**config.mk**
```make
export PLATFORM = ihp-sg13g2
export DESIGN_NAME = sample_streamer_flat
export DESIGN_NICKNAME = d
export VERILOG_FILES = /design/src/rtl/stream_pkg.sv /design/src/rtl/sample_streamer_if.sv /design/src/rtl/sample_fifo.sv /design/src/rtl/sample_streamer.sv /design/src/flat_wrapper.sv
export SDC_FILE = /design/constraint.sdc
export NUM_CORES = 1
export LEC_CHECK = 0
export BUFFER_PORTS_ARGS = -buffer_cell sg13g2_buf_2
export CORE_ASPECT_RATIO = 2
export CORE_MARGIN = 17
export CORE_UTILIZATION = 50
export CTS_CLUSTER_DIAMETER = 80
export CTS_CLUSTER_SIZE = 7
export DETAILED_ROUTE_END_ITERATION = 10
export GPL_ROUTABILITY_DRIVEN = 0
export PLACE_DENSITY = 0.7
export SETUP_SLACK_MARGIN = 0.5
export SLEW_MARGIN = 20
export SYNTH_ARGS = -nofsm -noshare
export SYNTH_HDL_FRONTEND = slang
export SYNTH_SLANG_ARGS = --single-unit
```
**constraint.sdc**
```tcl
create_clock -name clk -period 1.8 [get_ports clk]
set_input_delay 0.18 -clock clk [delete_from_list [all_inputs] [get_ports clk]]
set_output_delay 0.18 -clock clk [all_outputs]
set_load 0.03 [all_outputs]
```
**src/rtl/stream_pkg.sv**
```systemverilog
// Shared widths and fetch-state encoding for the sample streamer.
package stream_pkg;

    localparam int SAMPLE_W = 16;
    localparam int ADDR_W   = 23;

    typedef enum logic [1:0] {
        ST_IDLE,
        ST_REQ,
        ST_WAIT,
        ST_DONE
    } fetch_state_t;

endpackage

```
**src/rtl/sample_streamer_if.sv**
```systemverilog
// Read port between the streamer (master) and the RAM controller (slave).
interface sample_streamer_if;
    import stream_pkg::*;

    logic                rd_req;
    logic [ADDR_W-1:0]   rd_addr;
    logic                rd_valid;
    logic [SAMPLE_W-1:0] rd_data;

    modport master (output rd_req, output rd_addr, input rd_valid, input rd_data);
    modport slave  (input rd_req, input rd_addr, output rd_valid, output rd_data);

endinterface

```
**src/rtl/sample_fifo.sv**
```systemverilog
// Synchronous sample FIFO with show-ahead head output and a single-cycle flush.
module sample_fifo #(
    parameter int DEPTH = 8,
    parameter int W     = 16
) (
    input  logic                     clk,
    input  logic                     rst,
    input  logic                     flush,
    input  logic                     push,
    input  logic [W-1:0]             push_data,
    input  logic                     pop,
    output logic [W-1:0]             head,
    output logic                     full,
    output logic                     empty,
    output logic [$clog2(DEPTH):0]   count
);
    localparam int AW = $clog2(DEPTH);

    logic [W-1:0]  mem_q [DEPTH];
    logic [AW-1:0] wr_ptr_q;
    logic [AW-1:0] rd_ptr_q;
    logic [AW:0]   count_q;
    logic          do_push;
    logic          do_pop;

    assign full    = (count_q == (AW+1)'(DEPTH));
    assign empty   = (count_q == '0);
    assign count   = count_q;
    assign head    = mem_q[rd_ptr_q];
    assign do_push = push & ~full;
    assign do_pop  = pop & ~empty;

    always_ff @(posedge clk) begin
        if (do_push) begin
            mem_q[wr_ptr_q] <= push_data;
        end
    end

    // Pointers wrap naturally because DEPTH is a power of two.
    always_ff @(posedge clk) begin
        if (rst || flush) begin
            wr_ptr_q <= '0;
            rd_ptr_q <= '0;
            count_q  <= '0;
        end else begin
            if (do_push) begin
                wr_ptr_q <= wr_ptr_q + AW'(1);
            end
            if (do_pop) begin
                rd_ptr_q <= rd_ptr_q + AW'(1);
            end
            case ({do_push, do_pop})
                2'b10:   count_q <= count_q + (AW+1)'(1);
                2'b01:   count_q <= count_q - (AW+1)'(1);
                default: count_q <= count_q;
            endcase
        end
    end

endmodule

```
**src/rtl/sample_streamer.sv**
```systemverilog
// Streams a RAM region into a sample FIFO and plays one word per sample tick.
//   IDLE | waiting for a play rising edge
//   REQ  | issue one read once the FIFO has room and nothing is outstanding
//   WAIT | read outstanding, push the word on rd_valid
//   DONE | region fetched, wait for the FIFO to drain
module sample_streamer
    import stream_pkg::*;
#(
    parameter int SAMPLE_DIV = 2268,
    parameter int FIFO_DEPTH = 8
) (
    input  logic                 clk,
    input  logic                 rst,
    input  logic                 play,
    input  logic                 loop,
    input  logic [ADDR_W-1:0]    base_addr,
    input  logic [ADDR_W-1:0]    length,
    sample_streamer_if.master    ram,
    output logic [SAMPLE_W-1:0]  sample,
    output logic                 sample_valid,
    output logic                 busy,
    output logic                 underrun
);
    localparam int TICK_W = (SAMPLE_DIV > 1) ? $clog2(SAMPLE_DIV) : 1;
    localparam int CNT_W  = $clog2(FIFO_DEPTH) + 1;

    logic [TICK_W-1:0]   tick_cnt_q;
    logic [TICK_W-1:0]   tick_cnt_d;
    logic                tick;

    fetch_state_t        state_q;
    logic                play_q;
    logic                busy_q;
    logic                underrun_q;
    logic                rd_req_q;
    logic                drop_q;
    logic                sample_valid_q;
    logic [SAMPLE_W-1:0] sample_q;
    logic [ADDR_W-1:0]   addr_q;
    logic [ADDR_W-1:0]   remain_q;
    logic [ADDR_W-1:0]   base_q;
    logic [ADDR_W-1:0]   len_q;

    logic                fifo_full;
    logic                fifo_empty;
    logic [CNT_W-1:0]    fifo_count;
    logic [SAMPLE_W-1:0] fifo_head;
    logic                flush;
    logic                push;
    logic                pop;
    logic                room;
    logic                drains;

    assign tick       = (tick_cnt_q == TICK_W'(SAMPLE_DIV - 1));
    assign tick_cnt_d = tick ? '0 : tick_cnt_q + TICK_W'(1);

    always_ff @(posedge clk) begin
        if (rst) begin
            tick_cnt_q <= '0;
        end else begin
            tick_cnt_q <= tick_cnt_d;
        end
    end

    // drop_q marks a read abandoned by an abort; it still counts as outstanding.
    assign flush  = ~play & (state_q != ST_IDLE);
    assign push   = (state_q == ST_WAIT) & play & ram.rd_valid & ~drop_q;
    assign pop    = tick & ~fifo_empty & ~flush;
    assign room   = ~fifo_full & ~drop_q;
    assign drains = fifo_empty | (pop & (fifo_count == CNT_W'(1)));

    sample_fifo #(
        .DEPTH (FIFO_DEPTH),
        .W     (SAMPLE_W)
    ) u_fifo (
        .clk       (clk),
        .rst       (rst),
        .flush     (flush),
        .push      (push),
        .push_data (ram.rd_data),
        .pop       (pop),
        .head      (fifo_head),
        .full      (fifo_full),
        .empty     (fifo_empty),
        .count     (fifo_count)
    );

    always_ff @(posedge clk) begin
        if (rst) begin
            state_q        <= ST_IDLE;
            play_q         <= 1'b0;
            busy_q         <= 1'b0;
            underrun_q     <= 1'b0;
            rd_req_q       <= 1'b0;
            drop_q         <= 1'b0;
            sample_valid_q <= 1'b0;
            sample_q       <= '0;
            addr_q         <= '0;
            remain_q       <= '0;
            base_q         <= '0;
            len_q          <= '0;
        end else begin
            play_q         <= play;
            rd_req_q       <= 1'b0;
            sample_valid_q <= pop;
            if (pop) begin
                sample_q <= fifo_head;
            end
            if (tick && fifo_empty && busy_q) begin
                underrun_q <= 1'b1;
            end
            if (ram.rd_valid) begin
                drop_q <= 1'b0;
            end

            case (state_q)
                ST_IDLE: begin
                    if (play && !play_q && length != '0) begin
                        base_q     <= base_addr;
                        len_q      <= length;
                        addr_q     <= base_addr;
                        remain_q   <= length;
                        underrun_q <= 1'b0;
                        busy_q     <= 1'b1;
                        state_q    <= ST_REQ;
                    end
                end
                ST_REQ: begin
                    if (!play) begin
                        busy_q  <= 1'b0;
                        state_q <= ST_IDLE;
                    end else if (room) begin
                        rd_req_q <= 1'b1;
                        state_q  <= ST_WAIT;
                    end
                end
                ST_WAIT: begin
                    if (!play) begin
                        drop_q  <= ~ram.rd_valid;
                        busy_q  <= 1'b0;
                        state_q <= ST_IDLE;
                    end else if (ram.rd_valid) begin
                        if (remain_q == ADDR_W'(1)) begin
                            if (loop) begin
                                addr_q   <= base_q;
                                remain_q <= len_q;
                                state_q  <= ST_REQ;
                            end else begin
                                addr_q   <= addr_q + ADDR_W'(1);
                                remain_q <= '0;
                                state_q  <= ST_DONE;
                            end
                        end else begin
                            addr_q   <= addr_q + ADDR_W'(1);
                            remain_q <= remain_q - ADDR_W'(1);
                            state_q  <= ST_REQ;
                        end
                    end
                end
                ST_DONE: begin
                    if (!play || drains) begin
                        busy_q  <= 1'b0;
                        state_q <= ST_IDLE;
                    end
                end
                default: state_q <= ST_IDLE;
            endcase
        end
    end

    assign ram.rd_req   = rd_req_q;
    assign ram.rd_addr  = addr_q;
    assign sample       = sample_q;
    assign sample_valid = sample_valid_q;
    assign busy         = busy_q;
    assign underrun     = underrun_q;

endmodule

```
**src/flat_wrapper.sv**
```systemverilog
// flat-port wrapper written by rule: the top's interface ports become plain ports
module sample_streamer_flat import stream_pkg::*;
#(
    parameter int SAMPLE_DIV = 2268,
    parameter int FIFO_DEPTH = 8
)
  (clk, rst, play, loop, base_addr, length, sample, sample_valid, busy, underrun, ram_rd_req, ram_rd_addr, ram_rd_valid, ram_rd_data);
  sample_streamer_if ram_i ();
  input  logic clk;
  input  logic rst;
  input  logic play;
  input  logic loop;
  input  logic [ADDR_W-1:0] base_addr;
  input  logic [ADDR_W-1:0] length;
  output logic [SAMPLE_W-1:0] sample;
  output logic sample_valid;
  output logic busy;
  output logic underrun;
  output wire logic [$bits(ram_i.rd_req)-1:0] ram_rd_req;
  output wire logic [$bits(ram_i.rd_addr)-1:0] ram_rd_addr;
  input wire logic [$bits(ram_i.rd_valid)-1:0] ram_rd_valid;
  input wire logic [$bits(ram_i.rd_data)-1:0] ram_rd_data;
  assign ram_rd_req = ram_i.rd_req;
  assign ram_rd_addr = ram_i.rd_addr;
  assign ram_i.rd_valid = ram_rd_valid;
  assign ram_i.rd_data = ram_rd_data;
  sample_streamer #(.SAMPLE_DIV(SAMPLE_DIV), .FIFO_DEPTH(FIFO_DEPTH)) u_core (.clk(clk), .rst(rst), .play(play), .loop(loop), .base_addr(base_addr), .length(length), .ram(ram_i), .sample(sample), .sample_valid(sample_valid), .busy(busy), .underrun(underrun));
endmodule
```
==> results.py, run 1 <==
metrics = {
    "hold_path": {
        "hold_start": "ram_rd_valid",
        "hold_end": "u_core.drop_q",
        "hold_path_depth": 2,
        "hold_class": "in -> reg",
    },
    "clock_tree": {
        "cts_root_buffer": "buf_16",
        "cts_max_path_buffers": 3,
        "cts_tree": "built",
        "cts_made_buffers": 47,
        "cts_max_level": 3,
        "cts.sinks": 266,
        "insertion_delay_ns": 0.27,
        "clk_pin_slew_ns": 0.02,
        "ctsHoldBuffers": 0,
    },
    "finish": {
        "final_common_cell": "tiehi",
        "final_area_um2": 32800,
        "nNetsFinal": 1918,
        "diodes": 0,
        "drive_above_1_share_pct": 23.6,
        "syn2layout_area_growth_pct": 31.7,
        "final_cells": 1858,
        "most-common-layout-cells": "tiehi (266), dfrbpq_1 (240), buf_2 (170)",
    },
    "grt": {
        "grt_pass1_vias": 11200,
        "globalRouteOverflowTotal": 0,
        "track_usage_pct": 10.6,
        "grt_max_degree": 9,
        "grt_pass1_wl_um": 81400,
        "antenna_found_initial": 0,
    },
    "floorplanning": {
        "initial_core_util_pct": 50.5,
        "die_w_um": 192,
        "die_height_um": 350,
        "taps": 0,
        "fp.dieArea_um2": 67100,
        "core_um2": 49400,
        "placementRows": 83,
        "num_io_pins": 110,
    },
    "worst_setup_path": {
        "reg2reg_from": "u_core.remain_q[7]",
        "path_depth": 6,
        "path_class": "reg -> reg",
        "cp-startpoint": "u_core.remain_q[7]",
        "crit_buf_inv": 0,
        "cp_common_cell": "and4_2",
        "regToRegSetupSlack_ns": 0.30,
        "crit_fanout": 7,
        "crit_chain": "nor4_2 > and4_2 > and4_2 > a22oi_1 > a21o_1 > a221oi_1",
        "critPathArrivalTime_ns": 1.63,
        "required_ns": 1.93,
        "critical_path.slowest_cell": "and4_2",
        "endpoint_kind": "flop",
        "r2r_cells": 6,
        "rr_endpoint": "u_core.ram.rd_addr[15]",
        "slowest_delay_ns": 0.30,
        "startpoint_type": "flop",
        "crit_family": "simple AND/OR/NAND/NOR gates",
    },
    "sta": {
        "final-setup-viol-count": 0,
        "clock.fmax_mhz": 667,
        "finalClockSkew_ns": 0.00590,
        "slew_violations": 0,
        "rsz0062_at_grt": "yes",
        "tightestPinTransition_ns": 0.305,
        "finalCriticalPeriod_ns": 1.50,
        "hold_violations": 0,
        "slew-limit-headroom_pct": 87.8,
        "setup_tns_ns": 0,
        "drv_fanout": 0,
        "fin_crit_sh_pct": 83.3,
    },
    "synthesis": {
        "ys_ff_latch": 266,
        "syn_inst": 1282,
        "syn_avg_cell_area_um2": 19.5,
        "synth_area_um2": 24900,
        "ys_types": 37,
        "synth_flop_cell": "dfrbpq_1",
        "seq_area_frac_synth_pct": 52.3,
        "yosys_warnings": 1,
    },
    "routing": {
        "metal3_length_um": 19500,
        "initialDrtViolationCount": 895,
        "topRoutingLayerUsed": "Metal5",
        "drt_pass1_iterations": 4,
        "totalWireLength_um": 54200,
        "wl_per_cell_um": 29.2,
        "routed-via-count": 11300,
        "postRouteAntennaNets": 0,
        "vias_per_cell": 6.09,
        "drc_errors": 0,
        "wl_metal4_um": 3960,
        "metal2_length_um": 30800,
    },
    "power": {
        "power_frac_comb_pct": 7.1,
        "p_sw_mw": 2.60,
        "clkPwrFrac_pct": 38.4,
        "p_leak_nw": 1290,
        "switching_share_pct": 16.9,
        "irDropWorstVdd_uv": 4750,
        "p_seq_share_pct": 54.6,
        "power.internal_mw": 12.8,
        "power.density_nw_per_um2": 468,
    },
    "placed_design": {
        "post_dp_cell_area_um2": 28000,
        "dp.final_hpwl_um": 39600,
        "dpl.cell_count": 1679,
        "port_buffers": 109,
    },
    "run_status": {
        "status": "finished, final reports clean",
    },
    "job": {
        "maxCapViolations": 0,
    },
}
registers in the layout (all words and copies together), names as in the netlist, 3 cells and up:
register / flops
u_core.len_q: 23
u_core.tick_cnt_q: 12
u_core.u_fifo.wr_ptr_q: 3
u_core.ram.rd_addr: 23
u_core.u_fifo.count: 4
u_core.remain_q: 23
u_core.u_fifo.mem_q: 128
u_core.u_fifo.rd_ptr_q: 3
u_core.sample: 16
u_core.base_q: 23
power groups by stage:
| stage | Clock, mW | Combinational [mW] | Sequential (mW) |
|---|---|---|---|
| after floorplan | 0 | 0.631 | 8.44 |
| after CTS | 5.93 | 1.03 | 8.38 |
| final | 5.90 | 1.09 | 8.39 |
| after detailed placement | 0 | 0.889 | 8.45 |
| after global placement | 0 | 0.877 | 8.44 |
| after global routing | 6.16 | 1.19 | 8.40 |
area by class of cell:
class	count	area (µm²)
Tie cell	266	1930
Inverter	26	142
Clock buffer	56	2270
Timing Repair Buffer	381	4420
Multi-Input combinational cell	863	11000
Fill cell	2224	16600
Sequential cell	266	13100
synthesized netlist by cell type, types with 12 or more instances:
library cell	instances	area share (%)
a22oi_1	12	0.52
nand3_1	16	0.58
buf_1	74	2.2
buf_4	13	0.76
o21ai_1	53	1.9
nand2_1	169	4.9
inv_1	26	0.57
nor4_1	14	0.61
xnor2_1	18	1.0
a21oi_1	120	4.4
nor2_1	75	2.2
nor3_1	17	0.62
nand4_1	19	0.83
mux2_1	154	11
a221oi_1	32	1.9
a21o_1	14	0.71
or3_1	20	1.0
dfrbpq_1	266	52
and2_1	15	0.55
mux4_1	32	4.9
buf_2	30	1.1
worst reg2reg max path: stages (launching register included):
cell and delay (ns):
dfrbpq_2 0.18, nor4_2 0.24, and4_2 0.28, and4_2 0.30, a22oi_1 0.12, a21o_1 0.14
a221oi_1 0.12
layer usage:
layer | track usage [%] | vias to the layer above
Metal5 | 0 | -
Metal4 | 1.11 | 2
Metal3 | 13.3 | 461
Metal2 | 29.8 | 5157
Metal1 | - | 5690
kinds of logic (layout without fill, tap and decap cells):
logic type / count (synthesis) / count (layout) / share of synthesized area [%]
flops: 266 / 266 / 52.3
xor+xnor: 28 / 28 / 1.63
compound gates: 241 / 241 / 9.97
other cells: 1 / 266 / 0.0291
mux: 186 / 186 / 16.1
simple gates: 408 / 408 / 14.5
buf+inv: 152 / 463 / 5.51
stage by stage:
| stage | util [%] | worst slack [ns] | hold WS [ns] | total power [mW] |
|---|---|---|---|---|
| CTS | 65.1 | 0.348 | 0.0516 | 15.3 |
| global placement | 56.6 | 0.124 | 0.283 | 9.32 |
| floorplan | - | 0.356 | 0.239 | 9.07 |
| finish | 66.5 | 0.300 | 0.0732 | 15.4 |
| global route | 66.5 | 0.235 | 0.0487 | 15.8 |
| detailed placement | 56.6 | 0.0469 | 0.287 | 9.33 |
timing repair:
item                                    CTS  global route
setup buffers                            97            26
gates resized for setup                 190            81
endpoints found under the setup margin  207           231
pin swaps                                86            62
worst max path at each step:
stage / to / slack, ns
floorplan: u_core.u_fifo.mem_q[3][10] / 0.36
global placement: u_core.remain_q[20] / 0.12
detailed placement: u_core.remain_q[20] / 0.05
CTS: u_core.remain_q[14] / 0.35
global route: u_core.ram.rd_addr[15] / 0.24
finish: u_core.ram.rd_addr[15] / 0.30
No activity file was read; power rests on OpenSTA's default activity.
==> inputs of run 2 (changes only) <==
Clock period 1.8 ns to 1.5 ns, I/O delays scaled along.
==> run 2 against run 1 <==
  * The flow now finishes with violations (setup timing)
  * Clock skew grew 0.0011 ns
  * Via count grew 2.8%
  * Sequential share of layout area shrank 2.6 points
  * Non-clock buffer count is 55 higher
  * First-iteration DRC count decreased by 17%
  * Worst hold slack lost 0.019 ns
  * Design area rose by 6.8%
  * Clock power rose by 21%
  * Register-to-register slack worse by 0.38 ns
  * Global-route usage grew 0.44 points
  * Sequential power rose by 20%
  * Critical path depth rose by 2
==> results.py, run 2 (same netlist as run 1, synthesis figures left out) <==
metrics = {
    "sta": {
        "tightestPinTransition_ns": 0.374,
        "rsz0062_at_grt": "yes",
        "hold_violations": 0,
        "setup_ws_ns": -0.0762,
        "fin_crit_sh_pct": 105,
        "finalCriticalPeriod_ns": 1.58,
        "setup_tns_ns": -0.610,
        "finalClockSkew_ns": 0.00699,
        "final-setup-viol-count": 27,
        "drv_fanout": 0,
        "slew-limit-headroom_pct": 85.1,
        "slew_violations": 0,
        "clock.fmax_mhz": 634,
    },
    "worst_setup_path": {
        "endpoint_kind": "flop",
        "path_class": "reg -> reg",
        "critPathArrivalTime_ns": 1.70,
        "crit_fanout": 8,
        "regToRegSetupSlack_ns": -0.08,
        "startpoint_type": "flop",
        "required_ns": 1.62,
    },
    "finish": {
        "nNetsFinal": 1973,
        "largest_register_ffs": 128,
        "final_common_cell": "tiehi",
        "drive_above_1_share_pct": 32.5,
        "final_util_pct": 71.0,
        "top_register": "u_core.u_fifo.mem_q",
        "most-common-layout-cells": "tiehi (266), dfrbpq_1 (247), buf_2 (168)",
        "final_area_um2": 35100,
        "syn2layout_area_growth_pct": 40.7,
        "final_cells": 1916,
        "diodes": 0,
    },
    "placed_design": {
        "dpl.cell_count": 1744,
        "post_dp_cell_area_um2": 29200,
        "dp.final_hpwl_um": 41400,
        "port_buffers": 109,
    },
    "routing": {
        "postRouteAntennaNets": 0,
        "totalWireLength_um": 58200,
        "drc_errors": 0,
        "metal3_length_um": 20200,
        "wl_per_cell_um": 30.4,
        "metal2_length_um": 33500,
        "vias_per_cell": 6.07,
        "initialDrtViolationCount": 745,
        "wl_metal4_um": 4570,
        "routed-via-count": 11600,
        "drt_pass1_iterations": 5,
    },
    "clock_tree": {
        "clk_pin_slew_ns": 0.02,
        "cts_max_level": 3,
        "insertion_delay_ns": 0.27,
        "cts_root_buffer": "buf_16",
        "cts.sinks": 266,
        "cts_max_path_buffers": 3,
        "cts_tree": "built",
        "cts_made_buffers": 47,
    },
    "power": {
        "p_leak_nw": 1210,
        "power.density_nw_per_um2": 538,
        "finalPower_mw": 18.9,
        "irDropWorstVdd_uv": 6140,
    },
    "hold_path": {
        "hold_class": "in -> reg",
    },
    "grt": {
        "grt_pass1_wl_um": 84500,
        "grt_max_degree": 9,
        "grt_pass1_vias": 11300,
        "antenna_found_initial": 0,
        "track_usage_pct": 11.0,
        "globalRouteOverflowTotal": 0,
    },
    "floorplanning": {
        "core_um2": 49400,
        "fp.dieArea_um2": 67100,
        "die_w_um": 192,
        "num_io_pins": 110,
        "taps": 0,
        "die_height_um": 350,
        "placementRows": 83,
        "initial_core_util_pct": 50.5,
    },
    "run_status": {
        "status": "complete, but fails checks",
        "violations": "setup timing",
    },
    "job": {
        "maxCapViolations": 0,
    },
}
-- run 2: where the power goes --
group          switching [mW]  internal (mW)
Sequential              0.123           9.94
Clock                    2.30           4.82
Combinational           0.853          0.825
Total                    3.28           15.6
-- run 2: layout make-up --
type | count | area (µm²)
fill | 2067 | 14300
sequential | 266 | 13100
multi-input combinational | 863 | 11600
timing repair buffer | 436 | 6000
clock buffer | 59 | 2300
tie | 266 | 1930
inverter | 26 | 142
-- run 2: final timing paths --
path / startpoint / endpoint / cells past startpoint
worst min-delay path: ram_rd_valid / u_core.drop_q / 2
worst max register to register: u_core.remain_q[0] / u_core.remain_q[20] / 8
worst min register to register: u_core.sample[0] / u_core.sample[0] / 2
worst max-delay path: u_core.remain_q[0] / u_core.remain_q[20] / 8
-- run 2: per-stage QoR --
step	hold slack (ns)	worst slack, ns
after floorplan	0.209	0.0581
after global placement	0.286	-0.122
after detailed placement	0.288	-0.116
after CTS	0.0208	-0.0203
after global routing	0.0194	-0.158
final	0.0542	-0.0762
-- run 2: layer usage --
layer | vias to the layer above | global-route usage [%] | part of all wire, %
Metal1 | 5811 | - | -
Metal2 | 5324 | 31.2 | 57
Metal3 | 491 | 13.5 | 35
Metal4 | 4 | 1.30 | 7.9
Metal5 | - | 0 | 0.0052
-- run 2: timing repair --
item | in CTS | in global routing
pin swaps | 129 | 70
setup buffers | 81 | 32
resized for setup | 278 | 109
endpoints found under the setup margin | 261 | 258
hold buffers | 0 | 0
-- run 2: critical path: stages, from the launching register on --
cell,delay [ns]
dfrbpq_1,0.17
nor2b_1,0.25
nand4_1,0.26
buf_4,0.14
nor2_2,0.08
buf_4,0.15
a221oi_1,0.09
or2_1,0.14
a221oi_1,0.15
==> inputs of run 3 (changes only) <==
Settings changed: ABC_AREA from default to 1, PLACE_DENSITY 0.7 to 0.71.
==> run 3 against run 2 <==
  * The run still ends with setup timing unresolved
  * Setup slack worse by 0.14 ns
  * Combinational power up 110%
  * Register-to-register slack worse by 0.14 ns
  * Critical path depth up 5
  * Global-route usage up 0.74 points
  * Critical path type unchanged
  * Synthesized cell count up 21%
==> results.py, run 3 <==
metrics = {
    "job": {
        "maxCapViolations": 0,
    },
    "sta": {
        "rsz0062_at_grt": "yes",
        "final-setup-viol-count": 180,
        "tightestPinTransition_ns": 0.320,
        "finalCriticalPeriod_ns": 1.71,
        "setup_ws_ns": -0.212,
        "slew_violations": 0,
        "finalClockSkew_ns": 0.00663,
        "slew-limit-headroom_pct": 87.2,
        "clock.fmax_mhz": 584,
        "fin_crit_sh_pct": 114,
        "hold_violations": 0,
        "fin_hold_ws_ns": 0.0604,
        "setup_tns_ns": -16.93,
        "drv_fanout": 0,
    },
    "clock_tree": {
        "cts_tree": "built",
        "insertion_delay_ns": 0.27,
        "cts_made_buffers": 47,
        "cts_max_path_buffers": 3,
        "cts_root_buffer": "buf_16",
        "clk_pin_slew_ns": 0.02,
        "cts_max_level": 3,
        "cts.sinks": 266,
        "ctsHoldBuffers": 0,
    },
    "synthesis": {
        "synth_top_cell_area_share_pct": 54.1,
        "synth_flop_cell": "dfrbpq_1",
        "ys_ff_latch": 266,
        "seq_area_frac_synth_pct": 54.1,
        "syn_avg_cell_area_um2": 15.5,
        "synth.mux.area_fraction_pct": 0.452,
        "netlist_top_cells_count": "dfrbpq_1 (266), o21ai_1 (261), nand2_1 (206)",
        "synthSimpleGateAreaFrac_pct": 16.4,
        "post-synth-top-count-cell": "dfrbpq_1",
        "syn_inst": 1553,
        "yosys_warnings": 1,
        "yosysTopAreaCell": "dfrbpq_1",
        "synth_xor_area_share_pct": 0.964,
        "synth_area_um2": 24100,
        "synthTopCellsByArea": "dfrbpq_1 (54%), o21ai_1 (9.8%), a21oi_1 (6.9%)",
        "ys_types": 32,
        "synth_compound_area_share_pct": 20.7,
        "synth_comb_area_leader": "compound AO/OA/AOI/OAI gates",
    },
    "hold_path": {
        "hold_path_depth": 2,
        "hold_start": "ram_rd_valid",
        "hold_end": "u_core.drop_q",
        "hold_class": "in -> reg",
    },
    "worst_setup_path": {
        "cp_common_cell": "nor3_2",
        "critPathArrivalTime_ns": 1.86,
        "reg2reg_from": "u_core.ram.rd_addr[1]",
        "crit_chain": "nand2_2 > nor3_2 > nand4_1 > buf_1 > nor3_2 > nand4_1 > buf_4 > nor3_2 > buf_8 > nand2_2 > xnor2_1 > o21ai_1 > a21oi_1",
        "path_class": "reg -> reg",
        "startpoint_type": "flop",
        "crit_buf_inv": 3,
        "rr_endpoint": "u_core.ram.rd_addr[21]",
        "critical_path.slowest_cell": "dfrbpq_2",
        "r2r_cells": 13,
        "regToRegSetupSlack_ns": -0.21,
        "crit_family": "simple AND/OR/NAND/NOR gates",
        "crit_fanout": 6,
        "endpoint_kind": "flop",
        "slowest_delay_ns": 0.19,
        "required_ns": 1.64,
    },
    "finish": {
        "final_cells": 2373,
        "final_common_cell": "buf_1",
        "final_area_um2": 36900,
        "largest_register_ffs": 128,
        "drive_above_1_share_pct": 26.2,
        "final_util_pct": 78.0,
        "nNetsFinal": 2429,
        "diodes": 0,
        "top_register": "u_core.u_fifo.mem_q",
        "syn2layout_area_growth_pct": 53.2,
        "most-common-layout-cells": "buf_1 (293), tiehi (266), o21ai_1 (261)",
    },
    "placed_design": {
        "dp.final_hpwl_um": 40500,
        "post_dp_cell_area_um2": 29000,
        "pre_cts_ws_ns": -0.221,
        "port_buffers": 109,
        "dpl.cell_count": 2070,
    },
    "floorplanning": {
        "die_w_um": 189,
        "fp.dieArea_um2": 65200,
        "num_io_pins": 110,
        "taps": 0,
        "placementRows": 81,
        "initial_core_util_pct": 50.9,
        "core_um2": 47300,
        "die_height_um": 344,
    },
    "run_status": {
        "violations": "setup timing",
        "status": "complete, but fails checks",
    },
    "routing": {
        "initialDrtViolationCount": 1556,
        "vias_per_cell": 6.25,
        "routed-via-count": 14800,
        "wl_per_cell_um": 28.5,
        "drc_errors": 0,
        "drt_pass1_iterations": 5,
        "postRouteAntennaNets": 0,
        "totalWireLength_um": 67600,
    },
    "power": {
        "irDropWorstVdd_uv": 15500,
        "power.density_nw_per_um2": 579,
        "p_leak_nw": 1030,
        "finalPower_mw": 21.4,
    },
    "grt": {
        "globalRouteOverflowTotal": 0,
        "grt_pass1_vias": 12900,
        "track_usage_pct": 11.8,
        "antenna_found_initial": 0,
        "grt_max_degree": 9,
        "grt_pass1_wl_um": 89600,
    },
}
-- run 3: cell count changes after synthesis, moves of 20 or more --
| cell | previous run | this run |
|---|---|---|
| inv_1 | 26 | 148 |
| nand2_1 | 169 | 206 |
| mux2_1 | 154 | 6 |
| nand2b_1 | 5 | 45 |
| a21oi_1 | 120 | 184 |
| a22oi_1 | 12 | 32 |
| o21ai_1 | 53 | 261 |
| nand3_1 | 16 | 64 |
| mux4_1 | 32 | 0 |
-- run 3: layout make-up --
type,instances,area [µm²]
sequential,266,13100
fill,1682,10400
multi-input combinational,1022,10100
timing repair buffer,605,8460
clock buffer,60,2300
tie,266,1930
inverter,154,1040
-- run 3: cells by family (layout without fill, tap and decap cells) --
family	after synthesis	after routing
buf+inv	264	819
flops	266	266
compound gates	520	520
other cells	1	266
xor+xnor	16	16
mux	6	6
simple gates	480	480
-- run 3: report_power, final --
| part | switching, mW | internal (mW) | total [mW] |
|---|---|---|---|
| clock | 2.29 | 4.83 | 7.12 |
| combinational | 1.90 | 1.64 | 3.54 |
| sequential | 0.258 | 10.4 | 10.7 |
| total | 4.45 | 16.9 | 21.4 |
-- run 3: what timing repair did --
item                                   in CTS  in global routing
pin swaps                                  83                 94
setup buffers                             161                 82
setup endpoints to repair                 263                264
endpoints found under the hold margin       0                  0
gates resized for setup                   254                204
cloned                                      0                  0
-- run 3: worst max-delay path by stage --
stage,cells past startpoint,endpoint,from,slack [ns]
detailed placement,14,u_core.remain_q[13],length[6],-0.22
finish,13,u_core.ram.rd_addr[21],u_core.ram.rd_addr[1],-0.21
global route,13,u_core.ram.rd_addr[21],u_core.ram.rd_addr[1],-0.31
global placement,14,u_core.remain_q[13],length[6],-0.22
CTS,13,u_core.ram.rd_addr[21],u_core.ram.rd_addr[1],-0.11
floorplan,12,u_core.ram.rd_addr[19],u_core.ram.rd_addr[1],-0.08
-- run 3: metal layers --
layer	track usage, %	share of wire [%]	routed length (µm)
Metal3	13.9	33	22100
Metal4	1.43	13	8820
Metal5	0	0.064	43
Metal2	34.4	54	36600
